$ cat src/rtl/calc_pkg.sv
// rtl/calc_pkg.sv - shared mode codes, FSM states and default latencies for the calculator sequencer
package calc_pkg;

    localparam logic [3:0] MODE_EDIT = 4'd1;
    localparam logic [3:0] MODE_ADD  = 4'd2;
    localparam logic [3:0] MODE_SUB  = 4'd3;
    localparam logic [3:0] MODE_MUL  = 4'd4;
    localparam logic [3:0] MODE_DIV  = 4'd5;
    localparam logic [3:0] MODE_TEST = 4'd7;
    localparam logic [3:0] MODE_ERR  = 4'd8;

    localparam int DEF_LAT_ADDSUB  = 3;
    localparam int DEF_LAT_MUL     = 6;
    localparam int DEF_DIV_TIMEOUT = 64;
    localparam int DEF_CNT_W       = 7;

    typedef enum logic [2:0] {
        S_EDIT,
        S_OPND,
        S_EXEC,
        S_DONE,
        S_ERR,
        S_TEST
    } fsm_t;

endpackage

$ cat src/rtl/lat_timer.sv
// rtl/lat_timer.sv - clear/enable saturating counter with terminal compare
module lat_timer #(
    parameter int W = 7
) (
    input  logic         clk,
    input  logic         rst,
    input  logic         clr_i,
    input  logic         en_i,
    input  logic [W-1:0] term_i,
    output logic [W-1:0] cnt_o,
    output logic         term_o
);

    logic [W-1:0] cnt_q, cnt_d;

    always_comb begin
        cnt_d = cnt_q;
        if (clr_i) begin
            cnt_d = '0;
        end else if (en_i && (cnt_q != {W{1'b1}})) begin
            cnt_d = cnt_q + W'(1);
        end
    end

    always_ff @(posedge clk or posedge rst) begin
        if (rst) begin
            cnt_q <= '0;
        end else begin
            cnt_q <= cnt_d;
        end
    end

    assign cnt_o  = cnt_q;
    assign term_o = (cnt_q == term_i);

endmodule

$ cat src/rtl/calc_seq_ctrl.sv
// rtl/calc_seq_ctrl.sv - key-driven mode sequencer for the BCD calculator datapath
module calc_seq_ctrl
    import calc_pkg::*;
#(
    parameter int LAT_ADDSUB  = DEF_LAT_ADDSUB,
    parameter int LAT_MUL     = DEF_LAT_MUL,
    parameter int DIV_TIMEOUT = DEF_DIV_TIMEOUT,
    parameter int CNT_W       = DEF_CNT_W
) (
    input  logic             clk,
    input  logic             rst,
    input  logic             key_add,
    input  logic             key_sub,
    input  logic             key_mul,
    input  logic             key_div,
    input  logic             key_eq,
    input  logic             key_clr,
    input  logic             key_test,
    input  logic             divisor_zero,
    input  logic             div_done,
    input  logic             res_ovf,
    output logic [3:0]       state,
    output logic             busy,
    output logic             commit,
    output logic             error,
    output logic [CNT_W-1:0] cnt_dbg
);

    fsm_t             fsm_q, fsm_d;
    logic [3:0]       op_q, op_d;
    logic [3:0]       state_q, state_d;
    logic             busy_q, commit_q, error_q;
    logic             op_key;
    logic [3:0]       op_sel;
    logic             is_div;
    logic             tmr_clr, tmr_term;
    logic [CNT_W-1:0] tmr_limit;

    assign op_key = key_add | key_sub | key_mul | key_div;
    assign is_div = (op_q == MODE_DIV);

    always_comb begin
        op_sel = MODE_DIV;
        if (key_add) begin
            op_sel = MODE_ADD;
        end else if (key_sub) begin
            op_sel = MODE_SUB;
        end else if (key_mul) begin
            op_sel = MODE_MUL;
        end
    end

    // One timer serves both the fixed latency and the divider watchdog.
    always_comb begin
        tmr_limit = CNT_W'(LAT_ADDSUB - 1);
        if (is_div) begin
            tmr_limit = CNT_W'(DIV_TIMEOUT - 1);
        end else if (op_q == MODE_MUL) begin
            tmr_limit = CNT_W'(LAT_MUL - 1);
        end
    end

    lat_timer #(.W(CNT_W)) u_timer (
        .clk    (clk),
        .rst    (rst),
        .clr_i  (tmr_clr),
        .en_i   (fsm_q == S_EXEC),
        .term_i (tmr_limit),
        .cnt_o  (cnt_dbg),
        .term_o (tmr_term)
    );

    always_comb begin
        fsm_d   = fsm_q;
        op_d    = op_q;
        tmr_clr = 1'b0;
        case (fsm_q)
            S_EDIT: begin
                if (!key_clr) begin
                    if (key_test) begin
                        fsm_d = S_TEST;
                    end else if (!key_eq && op_key) begin
                        fsm_d = S_OPND;
                        op_d  = op_sel;
                    end
                end
            end
            S_OPND: begin
                if (key_clr) begin
                    fsm_d = S_EDIT;
                end else if (!key_test) begin
                    if (key_eq) begin
                        if (is_div && divisor_zero) begin
                            fsm_d = S_ERR;
                        end else begin
                            fsm_d   = S_EXEC;
                            tmr_clr = 1'b1;
                        end
                    end else if (op_key) begin
                        op_d = op_sel;
                    end
                end
            end
            S_EXEC: begin
                if (key_clr) begin
                    fsm_d = S_EDIT;
                end else if (is_div ? div_done : tmr_term) begin
                    fsm_d = res_ovf ? S_ERR : S_DONE;
                end else if (is_div && tmr_term) begin
                    fsm_d = S_ERR;
                end
            end
            S_DONE: fsm_d = S_EDIT;
            S_ERR: begin
                if (key_clr) begin
                    fsm_d = S_EDIT;
                end
            end
            S_TEST: begin
                if (key_clr || key_test) begin
                    fsm_d = S_EDIT;
                end
            end
            default: fsm_d = S_EDIT;
        endcase
    end

    // Outputs are decoded from the next state so they move on the transition edge.
    always_comb begin
        case (fsm_d)
            S_OPND, S_EXEC: state_d = op_d;
            S_ERR:          state_d = MODE_ERR;
            S_TEST:         state_d = MODE_TEST;
            default:        state_d = MODE_EDIT;
        endcase
    end

    always_ff @(posedge clk or posedge rst) begin
        if (rst) begin
            fsm_q    <= S_EDIT;
            op_q     <= MODE_ADD;
            state_q  <= MODE_EDIT;
            busy_q   <= 1'b0;
            commit_q <= 1'b0;
            error_q  <= 1'b0;
        end else begin
            fsm_q    <= fsm_d;
            op_q     <= op_d;
            state_q  <= state_d;
            busy_q   <= (fsm_d == S_EXEC);
            commit_q <= (fsm_d == S_DONE);
            error_q  <= (fsm_d == S_ERR);
        end
    end

    assign state  = state_q;
    assign busy   = busy_q;
    assign commit = commit_q;
    assign error  = error_q;

endmodule
$ cat config.mk
export PLATFORM = ihp-sg13g2
export DESIGN_NAME = calc_seq_ctrl
export DESIGN_NICKNAME = d
export VERILOG_FILES = /design/src/rtl/calc_pkg.sv /design/src/rtl/lat_timer.sv /design/src/rtl/calc_seq_ctrl.sv
export SDC_FILE = /design/constraint.sdc
export NUM_CORES = 1
export LEC_CHECK = 0
export ABC_AREA = 1
export BUFFER_PORTS_ARGS = -buffer_cell sg13g2_buf_2
export CAP_MARGIN = 0
export CORE_MARGIN = 18
export CORE_UTILIZATION = 56
export CTS_BUF_LIST = sg13g2_buf_4
export DETAILED_ROUTE_END_ITERATION = 6
export PLACE_DENSITY = 0.91
export SYNTH_ARGS = -nofsm -noshare
export SYNTH_HDL_FRONTEND = slang
export SYNTH_SLANG_ARGS = --single-unit
$ cat constraint.sdc
create_clock -name clk -period 1.4 [get_ports clk]
set_input_delay 0.21 -clock clk [delete_from_list [all_inputs] [get_ports clk]]
set_output_delay 0.21 -clock clk [all_outputs]
set_load 0.01 [all_outputs]
==> results.tsv, run 1 <==
metric	value	unit
chipWidth	98.17	um
cp_data_arrival_time	1.34	ns
final_min_period_over_clock_period	90.11	%
hold_path.class	in2reg	
antenna_diode_count	0	
cellLeakagePower	90.27	nW
synth_area	0.002165	mm^2
layout-drive-gt1-share	38.42	%
clock_tree_from_tritoncts	built	
ys_seq_area_share	47.53	%
synth_top_flop_cell	sg13g2_dfrbpq_1	
io_pins	26	
global_route_wire_length_before_repair	6.580	mm
maxCapViolCount	0	
timing_worst_slew_pin_value	0.2286	ns
largest_net_degree_at_the_start_of_global_routing	9	
finalNetCount	201	
synthDominantCellAreaShare	47.53	%
fanout_violations	0	
fmax	792.7	MHz
timing.final.ws_setup	0.1384	ns
dr_drc_count	0	
die_area	0.009637	mm^2
postRouteWirelength	4.136	mm
final.setup_skew	0.002994	ns
globalplace.congestion	0.4986	
power-per-cell-area	870.9	mW/mm^2
crit_required	1.48	ns
cts-root-to-sink-buffers	2	
yosysTopAreaCell	sg13g2_dfrbpq_1	
area_delta_synth_final	17.35	%
synth_area_leaders	sg13g2_dfrbpq_1, sg13g2_nand2_2, sg13g2_inv_1, sg13g2_nor2_2, sg13g2_nand2_1	
grt_pass1_vias	1037	
rows	16	
effective_utilization_at_floorplan	57.80	%
groute.usage.overall	6.615	%
tap-cell-count	0	
critPathKind	reg2reg	
grt_setup_unrepaired	no	
numCtsBuffers	5	
synth.lib_cells_used.distinct	20	
postSynthRegisterBits	21	
ctsHtreeMaxLevel	2	
layout_min_cycle_time	1.262	ns
drt-initial-drc-count	78	
gr-total-overflow	0	
finalSetupViolations	0	
crit_end_category	register	
core	0.003745	mm^2
pre_cts_slack	0.1027	ns
clk_root_buffer_cell	sg13g2_buf_4	
report.final.hold_viol_count	0	
dieHeight	98.17	um
synthCells	150	
postPlaceCellArea	0.002420	mm^2
antenna_violating_nets_post_route	0	
setup_tns	0	ns
timing.reg2reg.setup_slack	0.14	ns
design_area	0.002540	mm^2
slew_headroom	90.88	%
drt-vias-per-instance	6.011	
sort_of_element_at_the_start_of_the_critical_path	register	
fin_worst_hold_slack	0.2795	ns
outcome	finished, final reports clean	
dr.pass1.iters	4	
clock_latency	0.19	ns
postSynthNetCount	162	
drt_wl_cell	21.77	um
detailroute.via_count	1142	
synth-warning-count	1	
final-max-slew-violation-count	0	
syn_avg_cell_area	14.43	um^2
io_buffer_count	25	
utilization	67.83	%
grt_antenna_before_repair	0	
hpwl	3.366	mm
power.ir.vdd_worst	5197	uV
clock_sink_total	21	
clk_transition_reported_paths	0.04	ns
worst-path-max-fanout	4	
-- sequential cells by signal, summed over array words and instances, names as in the netlist --
signal / cells
busy: 1
commit: 1
error: 1
fsm_q: 3
op_q: 4
state: 4
u_timer.cnt_o: 7
-- power breakdown --
group	total, mW	internal, mW	switching (mW)
Combinational	0.712	0.292	0.420
Sequential	1.22	1.11	0.113
Clock	0.276	0.138	0.138
-- timing repair --
| item | CTS | global route |
|---|---|---|
| endpoints found under the hold margin | 0 | 0 |
| hold buffers | 0 | 0 |
| gates resized for setup | 0 | 5 |
| endpoints found under the setup margin | 0 | 4 |
| setup buffers | 0 | 3 |
-- final cells by class --
cell class / instances / area, um^2
Clock buffer: 5 / 72.58
Clock inverter: 3 / 16.33
Fill cell: 189 / 1205
Inverter: 29 / 181.4
Multi-Input combinational cell: 100 / 954.4
Sequential cell: 21 / 1038
Timing Repair Buffer: 32 / 277.6
-- routing by layer --
metal	global-route usage [%]	vias to the layer above	routed length [um]	part of all wire, %
Metal1	-	572	-	-
Metal2	18.80	524	2229	54
Metal3	8.472	46	1608	39
Metal4	0.6771	0	298	7.2
Metal5	0	-	0	0
-- synthesized netlist by cell type (4+ instances only) --
library cell / instances
sg13g2_a21oi_1: 10
sg13g2_dfrbpq_1: 21
sg13g2_inv_1: 22
sg13g2_inv_2: 4
sg13g2_nand2_1: 13
sg13g2_nand2_2: 18
sg13g2_nand3_1: 10
sg13g2_nor2_1: 13
sg13g2_nor2_2: 9
sg13g2_nor2b_1: 6
sg13g2_nor3_1: 8
-- metrics by stage --
stage / power [mW] / std cells
2_1_floorplan: 1.684 / 150
3_3_place_gp: 1.881 / 179
3_5_place_dp: 1.932 / 179
4_1_cts: 2.212 / 187
5_1_grt: 2.351 / 190
6_report: 2.212 / 190
-- critical path, cell delays in order, from the launching register on --
cell and delay, ns:
sg13g2_dfrbpq_1 0.21, sg13g2_nand3_1 0.12, sg13g2_buf_1 0.09, sg13g2_buf_1 0.06, sg13g2_nor3_1 0.18, sg13g2_a21oi_2 0.15, sg13g2_nand2_2 0.06, sg13g2_nor2_1 0.06
sg13g2_nand2_2 0.05, sg13g2_nor2_2 0.04, sg13g2_o21ai_1 0.08, sg13g2_nor2b_1 0.04
-- kinds of logic after synthesis --
logic type / count (synthesis) / share of synthesized area, %
AOI/OAI and AO/OA: 16 / 7.963
buffers and inverters: 29 / 8.382
DFF: 21 / 47.53
and+or+nand+nor: 84 / 36.13
-- layout by cell type (no fill, tap or decap) --
cell type        count
sg13g2_inv_1        25
sg13g2_nor2_1       13
sg13g2_nand3_1      10
sg13g2_buf_4         5
sg13g2_nor2b_1       6
sg13g2_nand2_1      13
sg13g2_nor4_1        2
sg13g2_a21oi_2       2
sg13g2_dfrbpq_2      5
sg13g2_nand2_2      18
sg13g2_nor3_2        1
sg13g2_a221oi_1      3
sg13g2_nor2_2        9
sg13g2_buf_2        25
sg13g2_nor2b_2       1
sg13g2_nand3b_1      1
sg13g2_a21oi_1      10
sg13g2_buf_1         7
sg13g2_dfrbpq_1     16
sg13g2_inv_4         3
sg13g2_o21ai_1       1
sg13g2_nor3_1        8
sg13g2_inv_2         4
sg13g2_nand2b_1      2
-- worst paths after layout --
kind / startpoint / end / cells past startpoint
max: u_timer.cnt_o[5] / u_timer.cnt_o[4] / 11
min: key_clr / commit / 4
max reg2reg: u_timer.cnt_o[5] / u_timer.cnt_o[4] / 11
min reg2reg: op_q[3] / op_q[3] / 2
max in group asynchronous: rst / commit / 3
min in group asynchronous: rst / op_q[0] / 2
Power figures use the tool's default switching activity.
==> run 2, diff against run 1 <==
CORE_MARGIN = 20   (was 18)
==> results.tsv, run 2 (synthesis gave the netlist of run 1 again) <==
metric	value	unit
sequential_cell_area	0.001029	mm^2
layout_min_cycle_time	1.265	ns
multi_input_area	954.4	um^2
core	0.003511	mm^2
worst_path_max_delay_cell	sg13g2_dfrbpq_1	
dr_drc_count	0	
antenna_violating_nets_post_route	0	
finalNetCount	198	
crit_end_category	register	
cts-root-to-sink-buffers	2	
timing.reg2reg.setup_slack	0.13	ns
postRouteWirelength	3.864	mm
rows	15	
globalplace.congestion	0.5112	
numCtsBuffers	5	
crit_required	1.47	ns
clock_tree_from_tritoncts	built	
grt_antenna_before_repair	0	
area_delta_synth_final	15.93	%
layout-drive-gt1-share	36.36	%
cp_data_arrival_time	1.33	ns
critPathKind	reg2reg	
grt_most_used_layer	Metal2	
dr.pass1.iters	4	
path_cells	nand2_2, nor2_2, nand2_1, nand2_2, nor2_2, nand2_2, nand2_2, nand2_2, nand2_2, a21oi_2, nand2_2, nand2_2, nand3_1, nand2_1	
max_reg_flops	7	
clk_root_buffer_cell	sg13g2_buf_4	
filler_cells	182	
grt_util_metal3	7.695	%
cellLeakagePower	74.54	nW
finalSetupViolations	0	
die_area	0.01044	mm^2
drt_wl_cell	20.66	um
final-max-slew-violation-count	0	
hpwl	3.114	mm
metal2_length	2.230	mm
report.final.hold_viol_count	0	
clock_latency	0.19	ns
clock_sink_total	21	
setup_tns	0	ns
fanout_violations	0	
critPathMaxStageDelay	0.22	ns
grt_use_metal2	14.95	%
cell_repeated_most_along_the_worst_path	sg13g2_nand2_2	
metal4RoutedLength	88	um
cts_repair_resize_count	0	
utilization	71.47	%
sort_of_element_at_the_start_of_the_critical_path	register	
place_inst	179	
tap-cell-count	0	
metal4_usage	0.09200	%
chipWidth	102.2	um
power-per-cell-area	868.2	mW/mm^2
timing_worst_slew_pin_value	0.2518	ns
io_pins	26	
slew_headroom	89.96	%
largest_net_degree_at_the_start_of_global_routing	8	
groute.usage.overall	5.436	%
gr-total-overflow	0	
instances_no_fill	187	
final.setup_skew	0.002178	ns
antenna_diode_count	0	
final_cell_mix	sg13g2_inv_1, sg13g2_buf_2, sg13g2_dfrbpq_1, sg13g2_nand2_2	
cts_hold_buffers	0	
drt-initial-drc-count	61	
power.ir.vdd_worst	6527	uV
grt_setup_unrepaired	no	
post-cts-setup-buffer-count	0	
wl_metal3	1.545	mm
drt-vias-per-instance	5.508	
maxCapViolCount	0	
global_route_wire_length_before_repair	6.242	mm
power	2.179	mW
crit_buf_inv	0	
grt_pass1_vias	1040	
worst-path-max-fanout	4	
final_min_period_over_clock_period	90.37	%
critPathTopFamily	simple AND/OR/NAND/NOR gates	
io_buffer_count	25	
hold_path.class	in2reg	
outcome	finished, final reports clean	
fmax	790.4	MHz
clk_transition_reported_paths	0.04	ns
ctsHtreeMaxLevel	2	
dieHeight	102.2	um
effective_utilization_at_floorplan	61.65	%
detailroute.via_count	1030	
run 2: per-stage QoR:
step | cell area, um^2 | hold WS (ns) | setup slack (ns)
4_1_cts | 2509 | 0.2658 | 0.1394
6_report | 2509 | 0.2742 | 0.1349
3_5_place_dp | 2420 | 0.3087 | 0.1114
3_3_place_gp | 2420 | 0.2987 | 0.1420
5_1_grt | 2509 | 0.2803 | 0.01359
2_1_floorplan | 2165 | 0.2857 | 0.3157
run 2: final timing paths:
| kind | start | endpoint | cells after the start |
|---|---|---|---|
| worst max-delay path | op_q[0] | state[0] | 14 |
| worst min-delay path | key_clr | commit | 4 |
| worst max register to register | op_q[0] | state[0] | 14 |
| worst min register to register | op_q[3] | op_q[3] | 2 |
| max in group asynchronous | rst | u_timer.cnt_o[5] | 3 |
| min in group asynchronous | rst | fsm_q[0] | 2 |
run 2: area by class of cell:
cell class	instances	area share [%]
multi-input cells	100	38.03
clock buffers	5	2.892
inverters	29	7.231
repair buffers	29	10.20
flip-flops and latches	21	41.00
clock inverters	3	0.6508
run 2: worst register-to-register path: stages (launching register included):
cell	delay, ns
sg13g2_dfrbpq_1	0.22
sg13g2_nand2_2	0.08
sg13g2_nor2_2	0.12
sg13g2_nand2_1	0.08
sg13g2_nand2_2	0.04
sg13g2_nor2_2	0.04
sg13g2_nand2_2	0.05
sg13g2_nand2_2	0.05
sg13g2_nand2_2	0.04
sg13g2_nand2_2	0.07
sg13g2_a21oi_2	0.09
sg13g2_nand2_2	0.07
sg13g2_nand2_2	0.05
sg13g2_nand3_1	0.09
sg13g2_nand2_1	0.05
run 2: power breakdown:
group          internal (mW)  total, mW  switching (mW)
clock network          0.138      0.273           0.135
logic                  0.289      0.688           0.398
registers               1.10       1.22           0.116
run 2: layer usage:
metal,up-vias,part of all wire (%)
Metal2,442,58
Metal4,0,2.3
Metal3,24,40
Metal1,564,-
Metal5,-,0
==> run 3, diff against run 2 <==
CORE_UTILIZATION = 57   (was 56)
GPL_ROUTABILITY_DRIVEN = 0   (was unset)
PLACE_DENSITY = 0.92   (was 0.91)
SYNTH_HIERARCHICAL = 1   (was unset)
==> results.tsv, run 3 <==
metric	value	unit
outcome	finished with violations	
failed_checks	negative setup slack	
critPathMaxStageDelay	0.20	ns
grt_pass1_vias	1239	
largest_net_degree_at_the_start_of_global_routing	9	
cts_hold_buffers	0	
clock_tree_from_tritoncts	built	
critPathTopFamily	simple AND/OR/NAND/NOR gates	
io_buffer_count	25	
synth_top_flop_cell	sg13g2_dfrbpq_1	
ctsHtreeMaxLevel	2	
rows	15	
critPathKind	reg2reg	
dr.pass1.iters	4	
crit_required	1.47	ns
postSynthNetCount	174	
synthDominantCellAreaShare	46.48	%
metal4_usage	0.5980	%
cp_data_arrival_time	1.71	ns
final_min_period_over_clock_period	117.4	%
critical_path_cell_count	17	
chipWidth	102.3	um
postRouteWirelength	4.978	mm
ff2ff_path_depth	17	
multi_input_area	0.001014	mm^2
grt_setup_unrepaired	yes	
die_area	0.01047	mm^2
finalSetupViolations	10	
effective_utilization_at_floorplan	63.05	%
fin_worst_hold_slack	0.3014	ns
power-per-cell-area	649.7	mW/mm^2
filler_cells	134	
crit_buf_inv	2	
synth_cell_count_leaders	sg13g2_inv_1, sg13g2_nand2_1, sg13g2_dfrbpq_1	
detailroute.via_count	1292	
layout_min_cycle_time	1.643	ns
worst-path-max-fanout	4	
tap-cell-count	0	
area_delta_synth_final	26.56	%
synth_area	0.002214	mm^2
grt_most_used_layer	Metal2	
cell_repeated_most_along_the_worst_path	sg13g2_nand2_2	
core	0.003511	mm^2
crit_end_category	register	
grt_use_metal2	18.54	%
synth_area_leaders	sg13g2_dfrbpq_1, sg13g2_nand2_1, sg13g2_inv_1, sg13g2_nand2_2, sg13g2_nand3_1	
numCtsBuffers	5	
antenna_violating_nets_post_route	0	
synth.lib_cells_used.distinct	22	
final.setup_skew	0.008562	ns
hpwl	3.610	mm
groute.usage.overall	7.101	%
yosys.cell_count.top_type	sg13g2_inv_1	
io_pins	26	
power.ir.vdd_worst	4530	uV
gr-total-overflow	0	
worst_path_max_delay_cell	sg13g2_dfrbpq_2	
ys_seq_area_share	46.48	%
antenna_diode_count	0	
yosysTopAreaCell	sg13g2_dfrbpq_1	
drt-vias-per-instance	5.742	
drt_wl_cell	22.12	um
clk_root_buffer_cell	sg13g2_buf_4	
fanout_violations	0	
final_common_cell	sg13g2_inv_1	
report.final.hold_viol_count	0	
dr_drc_count	0	
whs_path_depth	4	
place_inst	201	
timing_worst_slew_pin_value	0.2107	ns
instances_no_fill	225	
final-max-slew-violation-count	0	
cellLeakagePower	65.08	nW
layout-drive-gt1-share	28.89	%
hold_path.class	in2reg	
finalNetCount	236	
grt_util_metal3	10.43	%
grt_antenna_before_repair	0	
synth-warning-count	4	
sort_of_element_at_the_start_of_the_critical_path	register	
final_cell_mix	sg13g2_inv_1, sg13g2_buf_2, sg13g2_buf_1, sg13g2_nand2_1, sg13g2_dfrbpq_1	
slew_headroom	91.60	%
global_route_wire_length_before_repair	8.064	mm
drt-initial-drc-count	186	
fmax	608.5	MHz
postSynthRegisterBits	21	
dieHeight	102.3	um
clock_latency	0.19	ns
synthCells	162	
clock_sink_total	21	
syn_avg_cell_area	13.66	um^2
clk_transition_reported_paths	0.05	ns
sequential_cell_area	0.001031	mm^2
max_reg_flops	7	
timing.final.ws_setup	-0.2434	ns
path_cells	inv_4, nor2b_2, nand2_2, inv_4, xnor2_1, nand4_1, nor4_2, nand2_1, nand2_2, nand2_2, nand2_2, nand2_2, nand2_2, nand2_2, nand2_2, nand3_1, nand2_1	
maxCapViolCount	0	
cts-root-to-sink-buffers	2	
==> run 3: worst paths after layout <==
| path | from | end | slack (ns) |
|---|---|---|---|
| min in group asynchronous | rst | state[0] | 0.33 |
| max in group asynchronous | rst | state[2] | 0.83 |
| worst min register to register | u_timer/cnt_o[6] | u_timer/cnt_o[6] | 0.33 |
| worst min-delay path | key_clr | commit | 0.30 |
| worst max register to register | op_q[3] | state[0] | -0.24 |
| worst max-delay path | op_q[3] | state[0] | -0.24 |
==> run 3: tightest hold or removal path: stages <==
cell and delay [ns]:
sg13g2_buf_2 0.09, sg13g2_nor2_2 0.08, sg13g2_nand2_2 0.05, sg13g2_inv_2 0.03
==> run 3: repair_timing <==
action / in CTS / in global routing
resized for setup: 6 / 6
endpoints found under the setup margin: 9 / 16
pin swaps: 2 / 1
setup buffers: 12 / 4
==> run 3: metal layers <==
layer,vias to the layer above,wire (um)
Metal5,-,0
Metal4,0,451
Metal3,81,2125
Metal2,560,2402
Metal1,651,-
==> run 3: logic make-up (layout without fill, tap and decap cells) <==
group	after synthesis	after routing	share of synthesized area, %
AOI/OAI and AO/OA	10	10	4.590
xor gates and xnor gates	7	7	4.590
buffers and inverters	34	97	8.852
DFF	21	21	46.48
other	1	1	0.3279
and+or+nand+nor	89	89	35.16
==> run 3: where the power goes <==
part | total, mW | internal (mW) | switching [mW]
Combinational | 0.457 | 0.211 | 0.246
Clock | 0.281 | 0.138 | 0.143
Sequential | 1.08 | 0.985 | 0.0967
==> run 3: area by class of cell <==
type	instances	share of cell area [%]
clock buffers	5	2.591
clock inverters	3	0.5829
inverters	34	7.448
multi-input cells	106	36.20
flip-flops and latches	21	36.79
tie cells	1	0.2591
repair buffers	55	16.13
==> run 3: per-stage QoR <==
stage / power, mW / setup WS [ns] / utilization, % / instance area [um^2] / TNS, ns
after floorplan: 1.337 / -0.01874 / - / 2232 / -0.05103
after global placement: 1.493 / -0.04717 / 72.92 / 2560 / -0.1618
after detailed placement: 1.523 / -0.1462 / 72.92 / 2560 / -0.9233
after CTS: 1.804 / -0.1387 / 78.45 / 2754 / -0.9305
after global routing: 1.913 / -0.3573 / 79.79 / 2801 / -2.941
final: 1.820 / -0.2434 / 79.79 / 2801 / -1.814
